<file path="config.mk">
export PLATFORM = ihp-sg13g2
export DESIGN_NAME = int_ctrl
export DESIGN_NICKNAME = d
export VERILOG_FILES = /design/src/rtl/int_ctrl.sv
export SDC_FILE = /design/constraint.sdc
export NUM_CORES = 1
export LEC_CHECK = 0
export BUFFER_PORTS_ARGS = -buffer_cell sg13g2_buf_2
export CAP_MARGIN = 20
export CORE_AREA = 18 18 81 84
export CTS_BUF_LIST = sg13g2_buf_16
export DETAILED_ROUTE_END_ITERATION = 12
export DIE_AREA = 0 0 99 102
export PLACE_DENSITY = 0.58
export SETUP_SLACK_MARGIN = 0.5
export SLEW_MARGIN = 0
export SYNTH_ARGS = -nofsm -noshare
export SYNTH_HDL_FRONTEND = slang
export SYNTH_SLANG_ARGS = --single-unit
</file>
<file path="constraint.sdc">
create_clock -name PHI_0 -period 0.9 [get_ports PHI_0]
set_input_delay 0 -clock PHI_0 [delete_from_list [all_inputs] [get_ports PHI_0]]
set_output_delay 0 -clock PHI_0 [all_outputs]
set_load 0.01 [all_outputs]
</file>
<file path="src/rtl/int_ctrl.sv">
// int_ctrl: reset/NMI/IRQ/BRK interrupt sequencer for a 6502-style core.
// Ports: PHI_0 clk, RES async reset, NMI/IRQ active-low async requests,
//   I_FLAG mask, SYNC/ACK/BRK core handshake; INT_REQ, INT_KIND,
//   INT_VEC, B_OUT, BUSY describe the pending/active service sequence.
module int_ctrl #(
    parameter int SVC_CYCLES = 7
) (
    input  logic        PHI_0,
    input  logic        RES,
    input  logic        NMI,
    input  logic        IRQ,
    input  logic        I_FLAG,
    input  logic        SYNC,
    input  logic        ACK,
    input  logic        BRK,
    output logic        INT_REQ,
    output logic [1:0]  INT_KIND,
    output logic [15:0] INT_VEC,
    output logic        B_OUT,
    output logic        BUSY
);

    localparam int CW = (SVC_CYCLES > 1) ? $clog2(SVC_CYCLES) : 1;
    localparam logic [CW-1:0] LAST = CW'(SVC_CYCLES - 1);
    localparam logic [CW-1:0] HIJ_MAX = CW'(SVC_CYCLES - 4);

    localparam logic [1:0] K_NONE = 2'b00;
    localparam logic [1:0] K_RST  = 2'b01;
    localparam logic [1:0] K_NMI  = 2'b10;
    localparam logic [1:0] K_IRQ  = 2'b11;

    typedef enum logic {IDLE, SERVICE} state_t;

    state_t        state, state_n;
    logic [CW-1:0] cnt, cnt_n;
    logic [1:0]    kind_q, kind_n;
    logic          b_q, b_n;
    logic [1:0]    nmi_s, irq_s;
    logic [1:0]    arm;
    logic          nmi_d;
    logic          nmi_pend, rst_pend;
    logic          nmi_clr, rst_clr;
    logic          nmi_fall, irq_act;
    logic [1:0]    hw_kind;

    // nmi_d only follows the synchronizer once it carries real samples,
    // so a low NMI held through reset release is not seen as an edge.
    assign nmi_fall = nmi_d & ~nmi_s[1];
    assign irq_act  = ~irq_s[1] & ~I_FLAG;

    always_comb begin
        if (rst_pend)
            hw_kind = K_RST;
        else if (nmi_pend)
            hw_kind = K_NMI;
        else if (irq_act)
            hw_kind = K_IRQ;
        else
            hw_kind = K_NONE;
    end

    always_comb begin
        state_n  = state;
        cnt_n    = cnt;
        kind_n   = kind_q;
        b_n      = b_q;
        nmi_clr  = 1'b0;
        rst_clr  = 1'b0;
        INT_REQ  = 1'b0;
        INT_KIND = K_NONE;
        B_OUT    = 1'b0;
        BUSY     = 1'b0;
        unique case (state)
            IDLE: begin
                INT_REQ  = (hw_kind != K_NONE);
                INT_KIND = hw_kind;
                if (ACK && SYNC && (INT_REQ || BRK)) begin
                    // A pending hardware source swallows a coincident BRK.
                    state_n = SERVICE;
                    cnt_n   = '0;
                    kind_n  = INT_REQ ? hw_kind : K_IRQ;
                    b_n     = ~INT_REQ;
                    nmi_clr = (hw_kind == K_NMI);
                    rst_clr = (hw_kind == K_RST);
                end
            end
            SERVICE: begin
                BUSY     = 1'b1;
                INT_KIND = kind_q;
                B_OUT    = b_q;
                // Late enough that the vector fetch has not started yet.
                if (kind_q == K_IRQ && nmi_pend && cnt <= HIJ_MAX) begin
                    kind_n  = K_NMI;
                    nmi_clr = 1'b1;
                end
                if (cnt == LAST) begin
                    state_n = IDLE;
                    cnt_n   = '0;
                end else begin
                    cnt_n = cnt + 1'b1;
                end
            end
        endcase
    end

    always_comb begin
        INT_VEC = 16'hFFFE;
        unique case (INT_KIND)
            K_RST:   INT_VEC = 16'hFFFC;
            K_NMI:   INT_VEC = 16'hFFFA;
            default: INT_VEC = 16'hFFFE;
        endcase
    end

    always_ff @(posedge PHI_0 or posedge RES) begin
        if (RES) begin
            state    <= IDLE;
            cnt      <= '0;
            kind_q   <= K_RST;
            b_q      <= 1'b0;
            nmi_s    <= 2'b11;
            irq_s    <= 2'b11;
            arm      <= 2'b00;
            nmi_d    <= 1'b0;
            nmi_pend <= 1'b0;
            rst_pend <= 1'b1;
        end else begin
            state    <= state_n;
            cnt      <= cnt_n;
            kind_q   <= kind_n;
            b_q      <= b_n;
            nmi_s    <= {nmi_s[0], NMI};
            irq_s    <= {irq_s[0], IRQ};
            arm      <= {arm[0], 1'b1};
            nmi_d    <= nmi_s[1] & arm[1];
            nmi_pend <= nmi_fall | (nmi_pend & ~nmi_clr);
            rst_pend <= rst_pend & ~rst_clr;
        end
    end

endmodule
</file>
<file path="ihp-sg13g2_excerpts/config.mk">
# Excerpt of ihp-sg13g2/config.mk
# A value set with ?= is a default, which the design's own settings replace.
export DONT_USE_CELLS += \
sg13g2_lgcp_1 \
sg13g2_sighold \
sg13g2_slgcp_1 \
sg13g2_dfrbp_2
export IO_PLACER_V ?= Metal2
export IO_PLACER_H ?= Metal3
export CORE_MARGIN ?= 17.5
export PLACE_DENSITY ?= 0.65
export MIN_ROUTING_LAYER    ?= Metal2
export MAX_ROUTING_LAYER    ?= Metal5
</file>
<file path="ihp-sg13g2_excerpts/tech.lef">
# Excerpt of ihp-sg13g2/lef/sg13g2_tech.lef
LAYER Metal1
  TYPE ROUTING ;
  DIRECTION HORIZONTAL ;
  PITCH 0.42 ;
  WIDTH 0.16 ;
END Metal1
LAYER Metal2
  TYPE ROUTING ;
  DIRECTION VERTICAL ;
  PITCH 0.48 ;
  WIDTH 0.20 ;
END Metal2
LAYER Metal3
  TYPE ROUTING ;
  DIRECTION HORIZONTAL ;
  PITCH 0.42 ;
  WIDTH 0.20 ;
END Metal3
LAYER Metal4
  TYPE ROUTING ;
  DIRECTION VERTICAL ;
  PITCH 0.48 ;
  WIDTH 0.20 ;
END Metal4
LAYER Metal5
  TYPE ROUTING ;
  DIRECTION HORIZONTAL ;
  PITCH 0.42 ;
  WIDTH 0.20 ;
END Metal5
# Excerpt of ihp-sg13g2/lef/sg13g2_stdcell.lef
SITE CoreSite
  CLASS CORE ;
  SIZE 0.48 BY 3.78 ;
END CoreSite
</file>
<file path="ihp-sg13g2_excerpts/setRC.tcl">
# Excerpt of ihp-sg13g2/setRC.tcl
# Resistance in kohm and capacitance in pF, per um of wire. Final timing uses extracted values instead.
set_layer_rc -layer Metal2 -resistance 2.53519E-03 -capacitance 1.69121E-04
set_layer_rc -layer Metal3 -resistance 1.54329E-03 -capacitance 1.82832E-04
set_layer_rc -layer Metal4 -resistance 6.31424E-04 -capacitance 1.66454E-04
set_layer_rc -layer Metal5 -resistance 6.84051E-04 -capacitance 8.57431E-05
set_wire_rc -signal -resistance 2.07259E-03 -capacitance 1.73072E-04
set_wire_rc -clock -resistance 2.48603E-03 -capacitance 1.44812E-04
</file>
<file path="ihp-sg13g2_excerpts/cells.lib">
/* Parts of the Liberty data used for synthesis and timing (excerpt, values as in the source). It
   holds, for a selection of cell families, the type with the most total area after synthesis (run
   1). It also covers part of the worst setup path after synthesis (run 1). Some of that path's arcs
   have their delay table, with only the index points near the path's slews and loads. Where several
   tables fit an arc's edges, the slowest sets its delay; tables that set no delay on this path are
   left out. The other tables are samples, cut to their first index points. Everything else is left
   out. */
/* ihp-sg13g2/lib/sg13g2_stdcell_typ_1p20V_25C.lib */
library (sg13g2_stdcell_typ_1p20V_25C) {
  delay_model : table_lookup;
  capacitive_load_unit (1,pf);
  leakage_power_unit : "1pW";
  time_unit : "1ns";
  voltage_unit : "1V";
  nom_temperature : 25;
  nom_voltage : 1.2;
  operating_conditions (sg13g2_stdcell_typ_1p20V_25C) {
    process : 1;
    temperature : 25;
    voltage : 1.2;
  }
  lu_table_template (TIMING_DELAY_7x7ds1) {
    variable_1 : input_net_transition;
    variable_2 : total_output_net_capacitance;
  }
  power_lut_template (passive_POWER_7x1ds1) {
    variable_1 : input_transition_time;
  }
  cell (sg13g2_a21oi_1) {
    area : 9.072;
    cell_leakage_power : 114.477;
    pin (Y) {
      direction : "output";
      function : "!((A1*A2)+B1)";
    }
    pin (A1) {
      direction : "input";
      capacitance : 0.00301392;
      rise_capacitance : 0.00298592;
      fall_capacitance : 0.00304192;
    }
    pin (A2) {
      direction : "input";
      capacitance : 0.00304949;
      rise_capacitance : 0.00309582;
      fall_capacitance : 0.00300316;
    }
    pin (B1) {
      direction : "input";
      capacitance : 0.00287829;
      rise_capacitance : 0.0029488;
      fall_capacitance : 0.00280779;
    }
  }
  cell (sg13g2_and2_1) {
    area : 9.072;
    pin (X) {
      direction : "output";
      function : "(A*B)";
      timing () {
        related_pin : "B";
        timing_sense : positive_unate;
        timing_type : combinational;
        cell_fall (TIMING_DELAY_7x7ds1) {
          index_1 ("0.0186, 0.0966");
          index_2 ("0.001, 0.0234, 0.039");
          values ( \
            "0.0614448, 0.117965, 0.153018", \
            "0.0973659, 0.155017, 0.190214" \
          );
        }
      }
    }
    pin (A) {
      direction : "input";
      capacitance : 0.00254256;
      rise_capacitance : 0.00254437;
      fall_capacitance : 0.00254074;
    }
    pin (B) {
      direction : "input";
      capacitance : 0.00253612;
      rise_capacitance : 0.0025895;
      fall_capacitance : 0.00248274;
    }
  }
  cell (sg13g2_buf_1) {
    area : 7.2576;
    cell_leakage_power : 110.317;
    pin (X) {
      direction : "output";
      function : "A";
    }
    pin (A) {
      direction : "input";
      capacitance : 0.00226339;
      rise_capacitance : 0.00229273;
      fall_capacitance : 0.00223405;
    }
  }
  cell (sg13g2_dfrbpq_1) {
    area : 48.9888;
    cell_leakage_power : 510.516;
    pin (Q) {
      direction : "output";
      function : "IQ";
      timing () {
        related_pin : "CLK";
        timing_sense : non_unate;
        timing_type : rising_edge;
        cell_rise (TIMING_DELAY_7x7ds1) {
          index_1 ("0.0186, 0.0966, 0.174");
          index_2 ("0.0234, 0.039");
          values ( \
            "0.221556, 0.264872", \
            "0.259702, 0.303134", \
            "0.28525, 0.328671" \
          );
        }
      }
    }
    pin (CLK) {
      direction : "input";
      capacitance : 0.00276968;
      rise_capacitance : 0.00296935;
      fall_capacitance : 0.00253673;
      internal_power () {
        rise_power (passive_POWER_7x1ds1) {
          index_1 ("0.0186, 0.0966, 0.174");
          values ( \
            "0.0110468, 0.0106605, 0.0106869" \
          );
        }
      }
    }
    pin (D) {
      direction : "input";
      capacitance : 0.00141962;
      rise_capacitance : 0.00140953;
      fall_capacitance : 0.00142972;
    }
    pin (RESET_B) {
      direction : "input";
      capacitance : 0.00508666;
      rise_capacitance : 0.00509659;
      fall_capacitance : 0.00507838;
    }
    ff (IQ,IQN) {
      clear : "RESET_B'";
      clocked_on : "CLK";
      next_state : "D";
    }
  }
  cell (sg13g2_inv_4) {
    area : 10.8864;
    pin (Y) {
      direction : "output";
      function : "!(A)";
      timing () {
        related_pin : "A";
        timing_sense : negative_unate;
        timing_type : combinational;
        cell_fall (TIMING_DELAY_7x7ds1) {
          index_1 ("0.0966, 0.174");
          index_2 ("0.001, 0.0936");
          values ( \
            "0.0319803, 0.117677", \
            "0.0399339, 0.151627" \
          );
        }
      }
    }
    pin (A) {
      direction : "input";
      capacitance : 0.0112211;
      rise_capacitance : 0.0114223;
      fall_capacitance : 0.0110198;
    }
  }
  cell (sg13g2_mux2_1) {
    area : 18.144;
    pin (X) {
      direction : "output";
      function : "(!S*A0)+(S*A1)";
      timing () {
        related_pin : "S";
        timing_sense : negative_unate;
        timing_type : combinational;
        when : "(A0 * !A1)";
        cell_rise (TIMING_DELAY_7x7ds1) {
          index_1 ("0.0186, 0.0966");
          index_2 ("0.001, 0.0234");
          values ( \
            "0.115562, 0.184804", \
            "0.148863, 0.218209" \
          );
        }
      }
    }
    pin (A0) {
      direction : "input";
      capacitance : 0.00278055;
      rise_capacitance : 0.00282301;
      fall_capacitance : 0.00273808;
    }
    pin (A1) {
      direction : "input";
      capacitance : 0.00288461;
      rise_capacitance : 0.0029269;
      fall_capacitance : 0.00284232;
    }
    pin (S) {
      direction : "input";
      capacitance : 0.00505031;
      rise_capacitance : 0.00509659;
      fall_capacitance : 0.00500403;
    }
  }
  cell (sg13g2_or4_1) {
    area : 14.5152;
    pin (X) {
      direction : "output";
      function : "(A+B+C+D)";
      timing () {
        related_pin : "A";
        timing_sense : positive_unate;
        timing_type : combinational;
        cell_fall (TIMING_DELAY_7x7ds1) {
          index_1 ("0.0186, 0.0966, 0.174");
          index_2 ("0.001, 0.0234");
          values ( \
            "0.186325, 0.273292", \
            "0.21251, 0.299456", \
            "0.231399, 0.318971" \
          );
        }
      }
    }
    pin (A) {
      direction : "input";
      capacitance : 0.00258785;
      rise_capacitance : 0.00260102;
      fall_capacitance : 0.00257468;
    }
    pin (B) {
      direction : "input";
      capacitance : 0.00249715;
      rise_capacitance : 0.00253225;
      fall_capacitance : 0.00246206;
    }
    pin (C) {
      direction : "input";
      capacitance : 0.00246439;
      rise_capacitance : 0.00251537;
      fall_capacitance : 0.00241342;
    }
    pin (D) {
      direction : "input";
      capacitance : 0.00238229;
      rise_capacitance : 0.00248657;
      fall_capacitance : 0.00227801;
    }
  }
}
</file>
**After elaboration in Yosys (flattened, before gate mapping)**

Index checks and enable logic that the tools add are counted.

- Bitwise operators: 13
- Add/subtract/negate cells: 1
- Reductions and logical operators: 8
- $lt $le $gt $ge: 1
- Mux-type cells: 23
- Eq/ne operators: 8

Operators by type and width:

| cell | number |
|---|---|
| $mux 2 | 6 |
| $pmux 3 s2 | 2 |
| $mux 1 | 9 |
| $pmux 2 s2 | 2 |
| $not 1->1 | 7 |
| $eq 2x2->1 const B | 3 |
| $mux 3 | 2 |
| $and 1x1->1 | 5 |
| $eq 2x1->1 const B | 2 |
| $logic_and 1x1->1 | 4 |
| $pmux 1 s2 | 2 |
| $reduce_and 2->1 | 2 |
| $add 3x1->3 const B | 1 |
| $eq 3x3->1 const B | 1 |
| $le 3x2->1 const B | 1 |
| $ne 2x1->1 const B | 1 |
| $ne 2x2->1 const B | 1 |
| $reduce_bool 2->1 | 1 |
| $logic_or 1x1->1 | 1 |
| $or 1x1->1 | 1 |

- Register bits after elaboration: 16
- Word-level logic and storage cells: 64
- Input bits: 8
- Output and inout port bits: 21

**Depth between registers and ports, before layout**

Gate-level depths: netlist (run 1).

- Depth in word-level cells: 13
- Mapped depth: 4
- Mapped depth without buffers: 4

**Least setup slack after synthesis (run 1)**

OpenSTA, ideal clock, no wires.

- Path type: register to register
- From: register rst_pend
- To: register kind_q[1]
- Setup slack: 0.079 ns
- Data arrival time: 0.702 ns
- Setup time: 0.119 ns
- Clock period less this slack: 0.821 ns
- Buffers on the path: 0
- Required time: 0.781 ns
- Stages on the path, launching flop included: 5
- Cells stage by stage: dfrbpq_1 > inv_4 > or4_1 > and2_1 > mux2_1

- Word-level cells in the longest chain between the ends: 6
- Elaborated cells between the ends (all ways): 9
- Classes of those cells: eq/ne: 1; mux: 4; reduce/logical: 4

RTL lines:

| item | line | RTL |
|---|---|---|
| start: declaration | 41 | `logic nmi_pend, rst_pend;` |
| start signal: assignment | 137 | `rst_pend <= rst_pend & ~rst_clr;` |
| $mux 2 * | 52 | `if (rst_pend)` |
| $reduce_bool 2->1 | 75 | `INT_REQ = (hw_kind != K_NONE);` |
| $logic_or 1x1->1 | 77 | `if (ACK && SYNC && (INT_REQ \|\| BRK)) begin` |
| $logic_and 1x1->1 | 77 |  |
| $ne 2x2->1 (no source line) | - |  |
| $reduce_and 2->1 (no source line) | - |  |
| end signal: assignment | 130 | `kind_q <= kind_n;` |
| end: declaration | 36 | `logic [1:0] kind_q, kind_n;` |

Every way passes the cells marked *; elsewhere a longest branch is shown, timed or not. The select of a mux whose other input is x is not followed.
A chain may end at the register's enable or synchronous reset.

**Worst setup path in the final report (run 1)**

- From: register irq_s[1]
- To: register kind_q[1]

- Word-level cells in the longest chain between the ends: 10
- Elaborated cells between the ends (all ways): 13
- Classes of those cells: eq/ne: 1; mux: 6; bitwise: 2; reduce/logical: 4

RTL lines:

| item | line | RTL |
|---|---|---|
| start: declaration | 38 | `logic [1:0] nmi_s, irq_s;` |
| start signal: assignment | 133 | `irq_s <= {irq_s[0], IRQ};` |
| $not 1->1 * | 49 | `assign irq_act = ~irq_s[1] & ~I_FLAG;` |
| $and 1x1->1 * | 49 |  |
| $mux 2 * | 56 | `else if (irq_act)` |
| $mux 2 * | 54 | `else if (nmi_pend)` |
| $mux 2 * | 52 |  |
| $reduce_bool 2->1 | 75 |  |
| $logic_or 1x1->1 | 77 |  |
| $logic_and 1x1->1 | 77 |  |
| $ne 2x2->1 (no source line) | - |  |
| $reduce_and 2->1 (no source line) | - |  |

Marked as above.

**Use of the excerpt's cells after synthesis (run 1)**

Instances and area:

| cell | number | area (um2) |
|---|---|---|
| dfrbpq_1 | 16 | 783.8 |
| buf_1 | 14 | 101.6 |
| a21oi_1 | 7 | 63.5 |
| and2_1 | 4 | 36.3 |
| mux2_1 | 2 | 36.3 |
| or4_1 | 1 | 14.5 |
| inv_4 | 1 | 10.9 |
| types not in the excerpt (17) | 44 | 381.0 |
| all cells | 89 | 1427.9 |

**Slew, load and delay along the worst setup path after synthesis (run 1)**

OpenSTA, ideal clock, no wires.

- Path type: register to register
- Launch clock arrival: 0.0000 ns

Arcs:

| cell | arc | edge in and out | input slew (ns) | fanout | output load (pF) | cell delay (ns) |
|---|---|---|---|---|---|---|
| dfrbpq_1 | CLK->Q | rise->rise | 0.0000 | 7 | 0.0292 | 0.2285 |
| inv_4 | A->Y | rise->fall | 0.1263 | 4 | 0.0115 | 0.0459 |
| or4_1 | A->X | fall->fall | 0.0321 | 2 | 0.0055 | 0.2083 |
| and2_1 | B->X | fall->fall | 0.0501 | 2 | 0.0083 | 0.0945 |
| mux2_1 | S->X | fall->rise | 0.0371 | 1 | 0.0014 | 0.1247 |

- Data arrival time: 0.7019 ns
- Required time: 0.7808 ns
- Setup slack: 0.0789 ns

==> results.json, run 1 <==
{
  "routed_wl_um": 2616,
  "root_buffer": "buf_16",
  "synth_mux_area_share_pct": 2.541,
  "max_slew.worst_pin.slew_ns": 0.1896,
  "timing.rr.start": "irq_s[1]",
  "period_share_pct": 103.1,
  "final_layout_size_suffix_gt1_share_pct": 35.25,
  "r2r_cells": 5,
  "cts_buffers": 5,
  "r2r_end": "kind_q[1]",
  "cts.clk_slew.worst_paths_ns": 0.02,
  "drc": 0,
  "cp_max_fo": 4,
  "synth_xor_area_share_pct": 0,
  "postRouteAntennaNets": 0,
  "die_area_um2": 10100,
  "gr-usage-all-layers_pct": 3.890,
  "nNetsFinal": 131,
  "grt_pass1_wl_um": 3931,
  "synthTopCellsByArea": "dfrbpq_1, buf_1, a21oi_1, o21ai_1, inv_1",
  "grt_max_degree": 9,
  "status": "finished with violations",
  "critical-path-top-delay-family": "simple AND/OR/NAND/NOR gates",
  "crit_required_ns": 0.91,
  "viasPerCell": 4.959,
  "yosysWarnings": 1,
  "crit_arrival_ns": 0.94,
  "fmax_mhz": 1078,
  "fin_crit_ns": 0.9279,
  "cp_num_cells": 5,
  "dr.first_iter.drc_count": 60,
  "hold_class": "in2reg",
  "dr.pass1.iters": 4,
  "fp.dieH_um": 102,
  "slew_viol_final": 0,
  "io_pins": 29,
  "wire_per_inst_um": 21.44,
  "synth-compound-area-share_pct": 10.04,
  "portBuffers": 14,
  "syn-mean-instance-area_um2": 16.04,
  "totalPowerFinal_uw": 3234,
  "ys_seq_area_share_pct": 54.89,
  "setup_violations": 1,
  "grt-ovfl-total": 0,
  "peakVddDrop_v": 0.01065,
  "stdcell_count": 122,
  "die_x_um": 99,
  "synth_simple_gate_area_share_pct": 19.95,
  "taps": 0,
  "syn_inst": 89,
  "violations": "negative hold slack, negative setup slack",
  "cp-end-kind": "flop",
  "fin_skew_ns": 0.0006113,
  "antenna_found_initial": 0,
  "cp-endpoint": "kind_q[1]",
  "synthFlopType": "dfrbpq_1",
  "synth_area_leader_cell": "dfrbpq_1",
  "initial_core_util_pct": 35.61,
  "dp_cells": 104,
  "netlist_area_um2": 1428,
  "h-tree-depth": 2,
  "final_util_pct": 49.23,
  "synth_cell_types": 24,
  "ys_seq_elements": 16,
  "worstSetupPathType": "reg2reg",
  "ff2ff_setup_slack_ns": -0.03,
  "rsz0062_at_grt": "yes",
  "cpPeakStageDelay_ns": 0.17,
  "cts_buffer_depth": 2,
  "synth_comb_area_leader": "simple AND/OR/NAND/NOR gates",
  "cp-start-kind": "flop",
  "crit_start": "irq_s[1]",
  "fin_ws_ns": -0.02791,
  "core_area_um2": 4010,
  "hold_viol_final": 2,
  "yosysTopAreaCellShare_pct": 54.89,
  "hold_ws_ns": -0.02768,
  "cts_tree": "done",
  "dp_hpwl_um": 1936,
  "critPathSlowestCell": "dfrbpq_1",
  "critical_path.cell_chain": "nor2b_2, buf_1, or4_1, and2_1, mux2_1",
  "area_growth_pct": 38.25,
  "gp_congestion": 0.5152,
  "vias": 605,
  "relSlewSlack_pct": 92.44,
  "hp-start": "IRQ",
  "power.density_nw_per_um2": 1638,
  "clock_sinks": 16,
  "n_antenna_cell": 0,
  "drv_fanout": 0,
  "path_buf_inv": 1,
  "p_leak_uw": 0.1424,
  "rows": 17,
  "grt_pass1_vias": 644,
  "clk_latency_ns": 0.13,
  "maxCapViolCount": 0
}
-- layout make-up --
type                    instances  area, um2
flip-flops and latches         16      789.3
repair buffers                 29      266.7
clock buffers                   5      226.8
inverters                       9      63.50
clock inverters                 1      5.443
fillers                       230       2036
multi-input cells              47      513.5
tie cells                      15      108.9
-- metrics by stage --
stage          worst slack (ns)  cell area, um2   TNS, ns
6_report               -0.02791            1974  -0.02791
5_1_grt                -0.07548            1974   -0.1522
2_1_floorplan            0.1455            1568         0
4_1_cts                 0.04793            1934         0
3_5_place_dp            0.08506            1593         0
3_3_place_gp             0.1198            1593         0
-- worst register-to-register path, stage delays in order (launching register included) --
cell and delay, ns:
dfrbpq_1 0.17, nor2b_2 0.14, buf_1 0.11, or4_1 0.11
and2_1 0.12, mux2_1 0.16
-- flip-flops by register name, indices dropped and copies added (netlist names) --
signal / count
cnt: 3
kind_q: 2
irq_s: 2
arm: 2
nmi_d: 1
nmi_s: 2
rst_pend: 1
b_q: 1
nmi_pend: 1
state: 1
-- cell families after synthesis --
kind of cell / count (synthesis)
simple gates: 30
flops: 16
mux: 2
compound gates: 15
other cells: 2
buf+inv: 24
-- synth_stat cells (2+ instances only) --
cell and count:
buf_1 14, nor4_1 2, inv_1 8, nand2_1 4, dfrbpq_1 16, a21oi_1 7
and2_1 4, nand3b_1 3, o21ai_1 6, nand3_1 4, a21o_1 2, nor2_1 4
mux2_1 2, nor2b_1 3
-- timing repair --
action	4_1_cts	5_1_grt
setup buffers	9	3
pin swaps	1	4
resized for setup	8	4
setup endpoints to repair	16	16
hold endpoints to repair	2	2
-- per-layer routing --
metal	global-route usage (%)	wire length, um
Metal3	6.132	1153
Metal2	9.779	1424
Metal5	0	0
Metal4	0	38
-- placed cells by master (no fill, tap or decap) --
cell type,count
dfrbpq_1,13
inv_2,2
nor2b_1,3
or4_1,1
and2_1,4
nor3_1,1
nand3_1,4
buf_8,1
tielo,1
mux2_1,2
inv_4,2
buf_4,1
nand2_2,3
nor2b_2,1
a21oi_1,4
dfrbpq_2,3
inv_1,6
nor4_2,2
buf_2,18
nand3b_1,3
buf_16,5
nor2_1,3
a21oi_2,3
nor2_2,2
o21ai_1,6
nand2_1,2
buf_1,9
or2_1,1
tiehi,14
a21o_1,2
-- report_power, final --
part           internal (uW)  switching [uW]  total (uW)
combinational            453             405         859
clock                    810             250        1060
sequential              1200             115        1320
total                   2460             771        3230
-- worst min-delay path by stage --
stage | end | slack [ns] | depth (start not counted)
final | irq_s[0] | -0.03 | 2
after global routing | irq_s[0] | -0.03 | 2
after detailed placement | irq_s[0] | 0.11 | 2
after global placement | irq_s[0] | 0.11 | 2
after CTS | irq_s[0] | -0.03 | 2
after floorplan | irq_s[0] | 0.05 | 1
(Power assumes the default switching activity.)
==> run 2: changes to the inputs <==
CORE_AREA = 20 20 83 86   (was 18 18 81 84)
DIE_AREA = 0 0 103 106   (was 0 0 99 102)
SETUP_SLACK_MARGIN = 0.4   (was 0.5)
==> run 2 against run 1 <==
  * The flow now finishes without violations
  * Power rose by 4.7%
  * Critical path type is now reg2out
  * Non-clock buffer count rose by 4
  * Sequential power about the same
  * Die area up 8.1%
  * Clock skew grew 0.0011 ns
  * Wire length grew 12%
  * Maximum frequency is 8.3% higher
  * Final cell count rose by 3.3%
==> results.json, run 2 (synthesis results as in run 1) <==
{
  "status": "completed",
  "p_leak_uw": 0.1267,
  "switchingPower_uw": 817.3,
  "hold_ws_ns": 0.08733,
  "final_layout_size_suffix_gt1_share_pct": 30.95,
  "crit_start": "irq_s[1]",
  "die_area_um2": 10920,
  "core_area_um2": 3774,
  "p_sw_share_pct": 24.15,
  "io_pins": 29,
  "internal-power_uw": 2567,
  "rows": 16,
  "crit_required_ns": 0.90,
  "cts.clk_slew.worst_paths_ns": 0.02,
  "critPathSlowestCell": "dfrbpq_1",
  "fin_skew_ns": 0.001720,
  "peakVddDrop_v": 0.01164,
  "n_antenna_cell": 0,
  "slew_viol_final": 0,
  "crit_arrival_ns": 0.86,
  "dp_hpwl_um": 2004,
  "critical_path.cell_chain": "nor2b_2, o21ai_1, mux2_1, buf_1, nand2_2, buf_2",
  "combPwrFrac_pct": 29.4,
  "setup_violations": 0,
  "power.density_nw_per_um2": 1644,
  "seq_power_share_pct": 39.6,
  "worstSetupPathType": "reg2out",
  "finish.instance_area_um2": 2059,
  "gr-usage-all-layers_pct": 3.882,
  "hold_class": "in2async",
  "hold_viol_final": 0,
  "drc": 0,
  "grt-ovfl-total": 0,
  "cpPeakStageDelay_ns": 0.16,
  "cp-end-kind": "output port",
  "postRouteAntennaNets": 0,
  "regMostFlops": "cnt",
  "timing.rr.start": "irq_s[1]",
  "p_clk_share_pct": 31.0,
  "grt_max_degree": 9,
  "maxCapViolCount": 0,
  "fin_ws_ns": 0.04355,
  "routed_wl_um": 2926,
  "grt_pass1_vias": 685,
  "dp_slack_ns": 0.1011,
  "rsz0062_at_grt": "yes",
  "portBuffers": 14,
  "viasPerCell": 5.325,
  "fmax_mhz": 1168,
  "dpl_cell_area_um2": 1589,
  "period_share_pct": 95.16,
  "relSlewSlack_pct": 91.70,
  "ff2ff_setup_slack_ns": 0.08,
  "dp_cells": 104,
  "vias": 671,
  "fp.dieH_um": 106,
  "max_slew.worst_pin.slew_ns": 0.2081,
  "layout_common_cells": "tiehi, buf_2, buf_1",
  "antenna_found_initial": 0,
  "drv_fanout": 0,
  "stdcell_count": 126,
  "gp_congestion": 0.5370,
  "root_buffer": "buf_16",
  "wire_per_inst_um": 23.22,
  "h-tree-depth": 2,
  "cts_buffers": 5,
  "cts_buffer_depth": 2,
  "area_growth_pct": 44.22,
  "nNetsFinal": 135,
  "die_x_um": 103,
  "largest_reg_flops": 3,
  "clock_sinks": 16,
  "dr.first_iter.drc_count": 59,
  "cts_tree": "done",
  "dr.pass1.iters": 4,
  "tns_ns": 0,
  "initial_core_util_pct": 37.84,
  "taps": 0,
  "cp_max_fo": 5,
  "fin_crit_ns": 0.8564,
  "grt_pass1_wl_um": 4356,
  "cp-start-kind": "flop",
  "clk_latency_ns": 0.13
}
run 2: routing by layer:
metal,vias up,GRT usage (%),wire length [um]
Metal3,31,6.155,1306
Metal5,-,0,0
Metal2,289,9.931,1468
Metal4,0,0,150
Metal1,351,-,-
run 2: final timing paths:
kind,to,cells past startpoint
worst max-delay path,INT_VEC[1],6
worst min-delay path,irq_s[0],2
worst max register to register,kind_q[1],4
worst min register to register,irq_s[1],0
max in group asynchronous,kind_q[0],3
min in group PHI_0,b_q,3
run 2: through the flow:
stage,total power [uW],util (%)
detailed placement,2030,42.12
global route,3548,54.57
global placement,2013,42.12
CTS,3243,51.54
finish,3385,54.57
floorplan,1817,-
run 2: layout make-up:
| class | count | area (um2) |
|---|---|---|
| clock buffers | 5 | 226.8 |
| multi-input cells | 47 | 513.5 |
| clock inverters | 1 | 5.443 |
| fillers | 196 | 1715 |
| flip-flops and latches | 16 | 789.3 |
| tie cells | 15 | 108.9 |
| repair buffers | 33 | 353.8 |
| inverters | 9 | 61.69 |
run 2: critical path, delay by kind of cell (launching register included):
family	cells	cell delay [ns]
buf+inv	2	0.16
simple gates	2	0.17
mux	1	0.14
flops	1	0.16
compound gates	1	0.09
run 2: repair_timing:
item,in CTS,in global routing
gates resized for setup,5,8
setup endpoints to repair,15,16
gates cloned,0,0
pin swaps,3,6
hold endpoints to repair,2,0
hold buffers,2,0
setup buffers,7,7
run 2: power groups by stage:
stage,clock network [uW],logic (uW),registers [uW]
floorplan,0,523,1290
global placement,0,677,1340
detailed placement,0,685,1340
CTS,1070,836,1340
global route,1100,1090,1360
finish,1050,994,1340
==> run 3: changes to the inputs <==
clock period = 0.8 ns   (was 0.9 ns; I/O delays follow)
==> run 3 against run 2 <==
  * The run now ends with negative hold slack, negative setup slack unresolved
  * Sequential share of layout area increased by 0.93 points
  * Flip-flop and latch count unchanged
  * Core utilization down 1.3 points
  * Global-route usage up 0.31 points
  * Final cell count grew 0.79%
  * Worst setup slack got worse by 0.068 ns
  * Critical path type is now reg2reg
  * Largest cell class unchanged
  * Highest routed layer unchanged
==> results.json, run 3 (synthesis results as in run 1) <==
{
  "taps": 0,
  "maxCapViolCount": 0,
  "violations": "negative hold slack, negative setup slack",
  "r2r_end": "kind_q[1]",
  "r2r_cells": 4,
  "die_area_um2": 10920,
  "seq_power_share_pct": 39.7,
  "core_area_um2": 3774,
  "relSlewSlack_pct": 91.54,
  "cp-endpoint": "kind_q[1]",
  "cp-end-kind": "flop",
  "critical_path.cell_chain": "nor2b_2, or4_1, and2_2, mux2_1",
  "cts_buffer_depth": 2,
  "fin_ws_ns": -0.02482,
  "hold_ws_ns": -0.02603,
  "max_slew.worst_pin.slew_ns": 0.2122,
  "final_layout_size_suffix_gt1_share_pct": 34.65,
  "slew_viol_final": 0,
  "tns_ns": -0.06811,
  "clock_sinks": 16,
  "timing.rr.start": "irq_s[1]",
  "rsz0062_at_grt": "yes",
  "grt_pass1_vias": 708,
  "cts.clk_slew.worst_paths_ns": 0.02,
  "ff2ff_setup_slack_ns": -0.02,
  "cts_tree": "done",
  "p_clk_share_pct": 32.3,
  "hold_class": "in2reg",
  "h-tree-depth": 2,
  "grt_max_degree": 9,
  "postRouteAntennaNets": 0,
  "rows": 16,
  "die_x_um": 103,
  "gr-usage-all-layers_pct": 4.190,
  "power.density_nw_per_um2": 1851,
  "stdcell_count": 127,
  "critical-path-top-delay-family": "simple AND/OR/NAND/NOR gates",
  "root_buffer": "buf_16",
  "n_antenna_cell": 0,
  "cp_max_fo": 4,
  "dr.pass1.iters": 4,
  "totalPowerFinal_uw": 3720,
  "fin_skew_ns": 0.0006840,
  "crit_required_ns": 0.81,
  "switchingPower_uw": 896.4,
  "worstSetupPathType": "reg2reg",
  "largest_reg_flops": 3,
  "critPathSlowestCell": "or4_1",
  "portBuffers": 14,
  "initial_core_util_pct": 37.84,
  "fp.dieH_um": 106,
  "grt_pass1_wl_um": 4579,
  "hold_viol_final": 2,
  "dp_cells": 107,
  "path_buf_inv": 0,
  "setup_violations": 4,
  "routed_wl_um": 2850,
  "internal-power_uw": 2824,
  "cp_num_cells": 4,
  "regMostFlops": "cnt",
  "cts_buffers": 5,
  "p_sw_share_pct": 24.09,
  "viasPerCell": 5.055,
  "peakVddDrop_v": 0.006932,
  "layout_common_cells": "buf_2, tiehi, dfrbpq_1",
  "crit_start": "irq_s[1]",
  "nNetsFinal": 134,
  "vias": 642,
  "cp-start-kind": "flop",
  "period_share_pct": 103.1,
  "dp_hpwl_um": 2010,
  "area_growth_pct": 40.79,
  "cpPeakStageDelay_ns": 0.22,
  "fmax_mhz": 1212,
  "grt-ovfl-total": 0,
  "final_common_cell": "buf_2",
  "antenna_found_initial": 0,
  "gp_congestion": 0.5458,
  "clk_latency_ns": 0.13,
  "drc": 0,
  "wire_per_inst_um": 22.44,
  "status": "finished with violations",
  "combPwrFrac_pct": 27.9,
  "io_pins": 29,
  "crit_arrival_ns": 0.84,
  "dr.first_iter.drc_count": 44,
  "final_util_pct": 53.27,
  "p_leak_uw": 0.1248,
  "fin_crit_ns": 0.8248,
  "dp_slack_ns": 0.01516,
  "drv_fanout": 0
}
## run 3: cell count changes in the layout (fill, tap and decap cells not counted), sizes merged
cell,change
inv,+2
dlygate4sd3,-2
buf,+1
## run 3: power by group through the flow
stage,logic (uW),clock network (uW),registers (uW)
final,1040,1200,1480
after CTS,1010,1220,1480
after floorplan,588,0,1460
after global placement,776,0,1490
after global routing,1160,1250,1500
after detailed placement,791,0,1500
## run 3: timing repair
action	in CTS	in global routing
setup endpoints to repair	16	16
pin swaps	1	2
resized for setup	10	4
endpoints found under the hold margin	2	2
setup buffers	11	1
## run 3: through the flow
stage / instance area [um2] / hold WS [ns]
2_1_floorplan: 1568 / 0.05084
3_3_place_gp: 1613 / 0.1079
3_5_place_dp: 1613 / 0.1083
4_1_cts: 1992 / -0.03314
5_1_grt: 2010 / -0.03272
6_report: 2010 / -0.02603
## run 3: cell type report
class / instances / area [um2]
fillers: 217 / 1764
flip-flops and latches: 16 / 789.3
multi-input cells: 47 / 509.8
repair buffers: 32 / 295.7
clock buffers: 5 / 226.8
tie cells: 15 / 108.9
inverters: 9 / 63.50
clock inverters: 3 / 16.33
## run 3: worst min path at each step
stage | startpoint | end | slack, ns | cells past startpoint
after floorplan | IRQ | irq_s[0] | 0.05 | 1
after global placement | NMI | nmi_s[0] | 0.11 | 2
after detailed placement | IRQ | irq_s[0] | 0.11 | 2
after CTS | IRQ | irq_s[0] | -0.03 | 2
after global routing | IRQ | irq_s[0] | -0.03 | 2
final | IRQ | irq_s[0] | -0.03 | 2
## run 3: routing by layer
metal | vias to the layer above | track usage [%] | wire, um
Metal3 | 16 | 6.090 | 1274
Metal5 | - | 0 | 0
Metal4 | 0 | 0 | 56
Metal1 | 351 | - | -
Metal2 | 275 | 11.49 | 1519
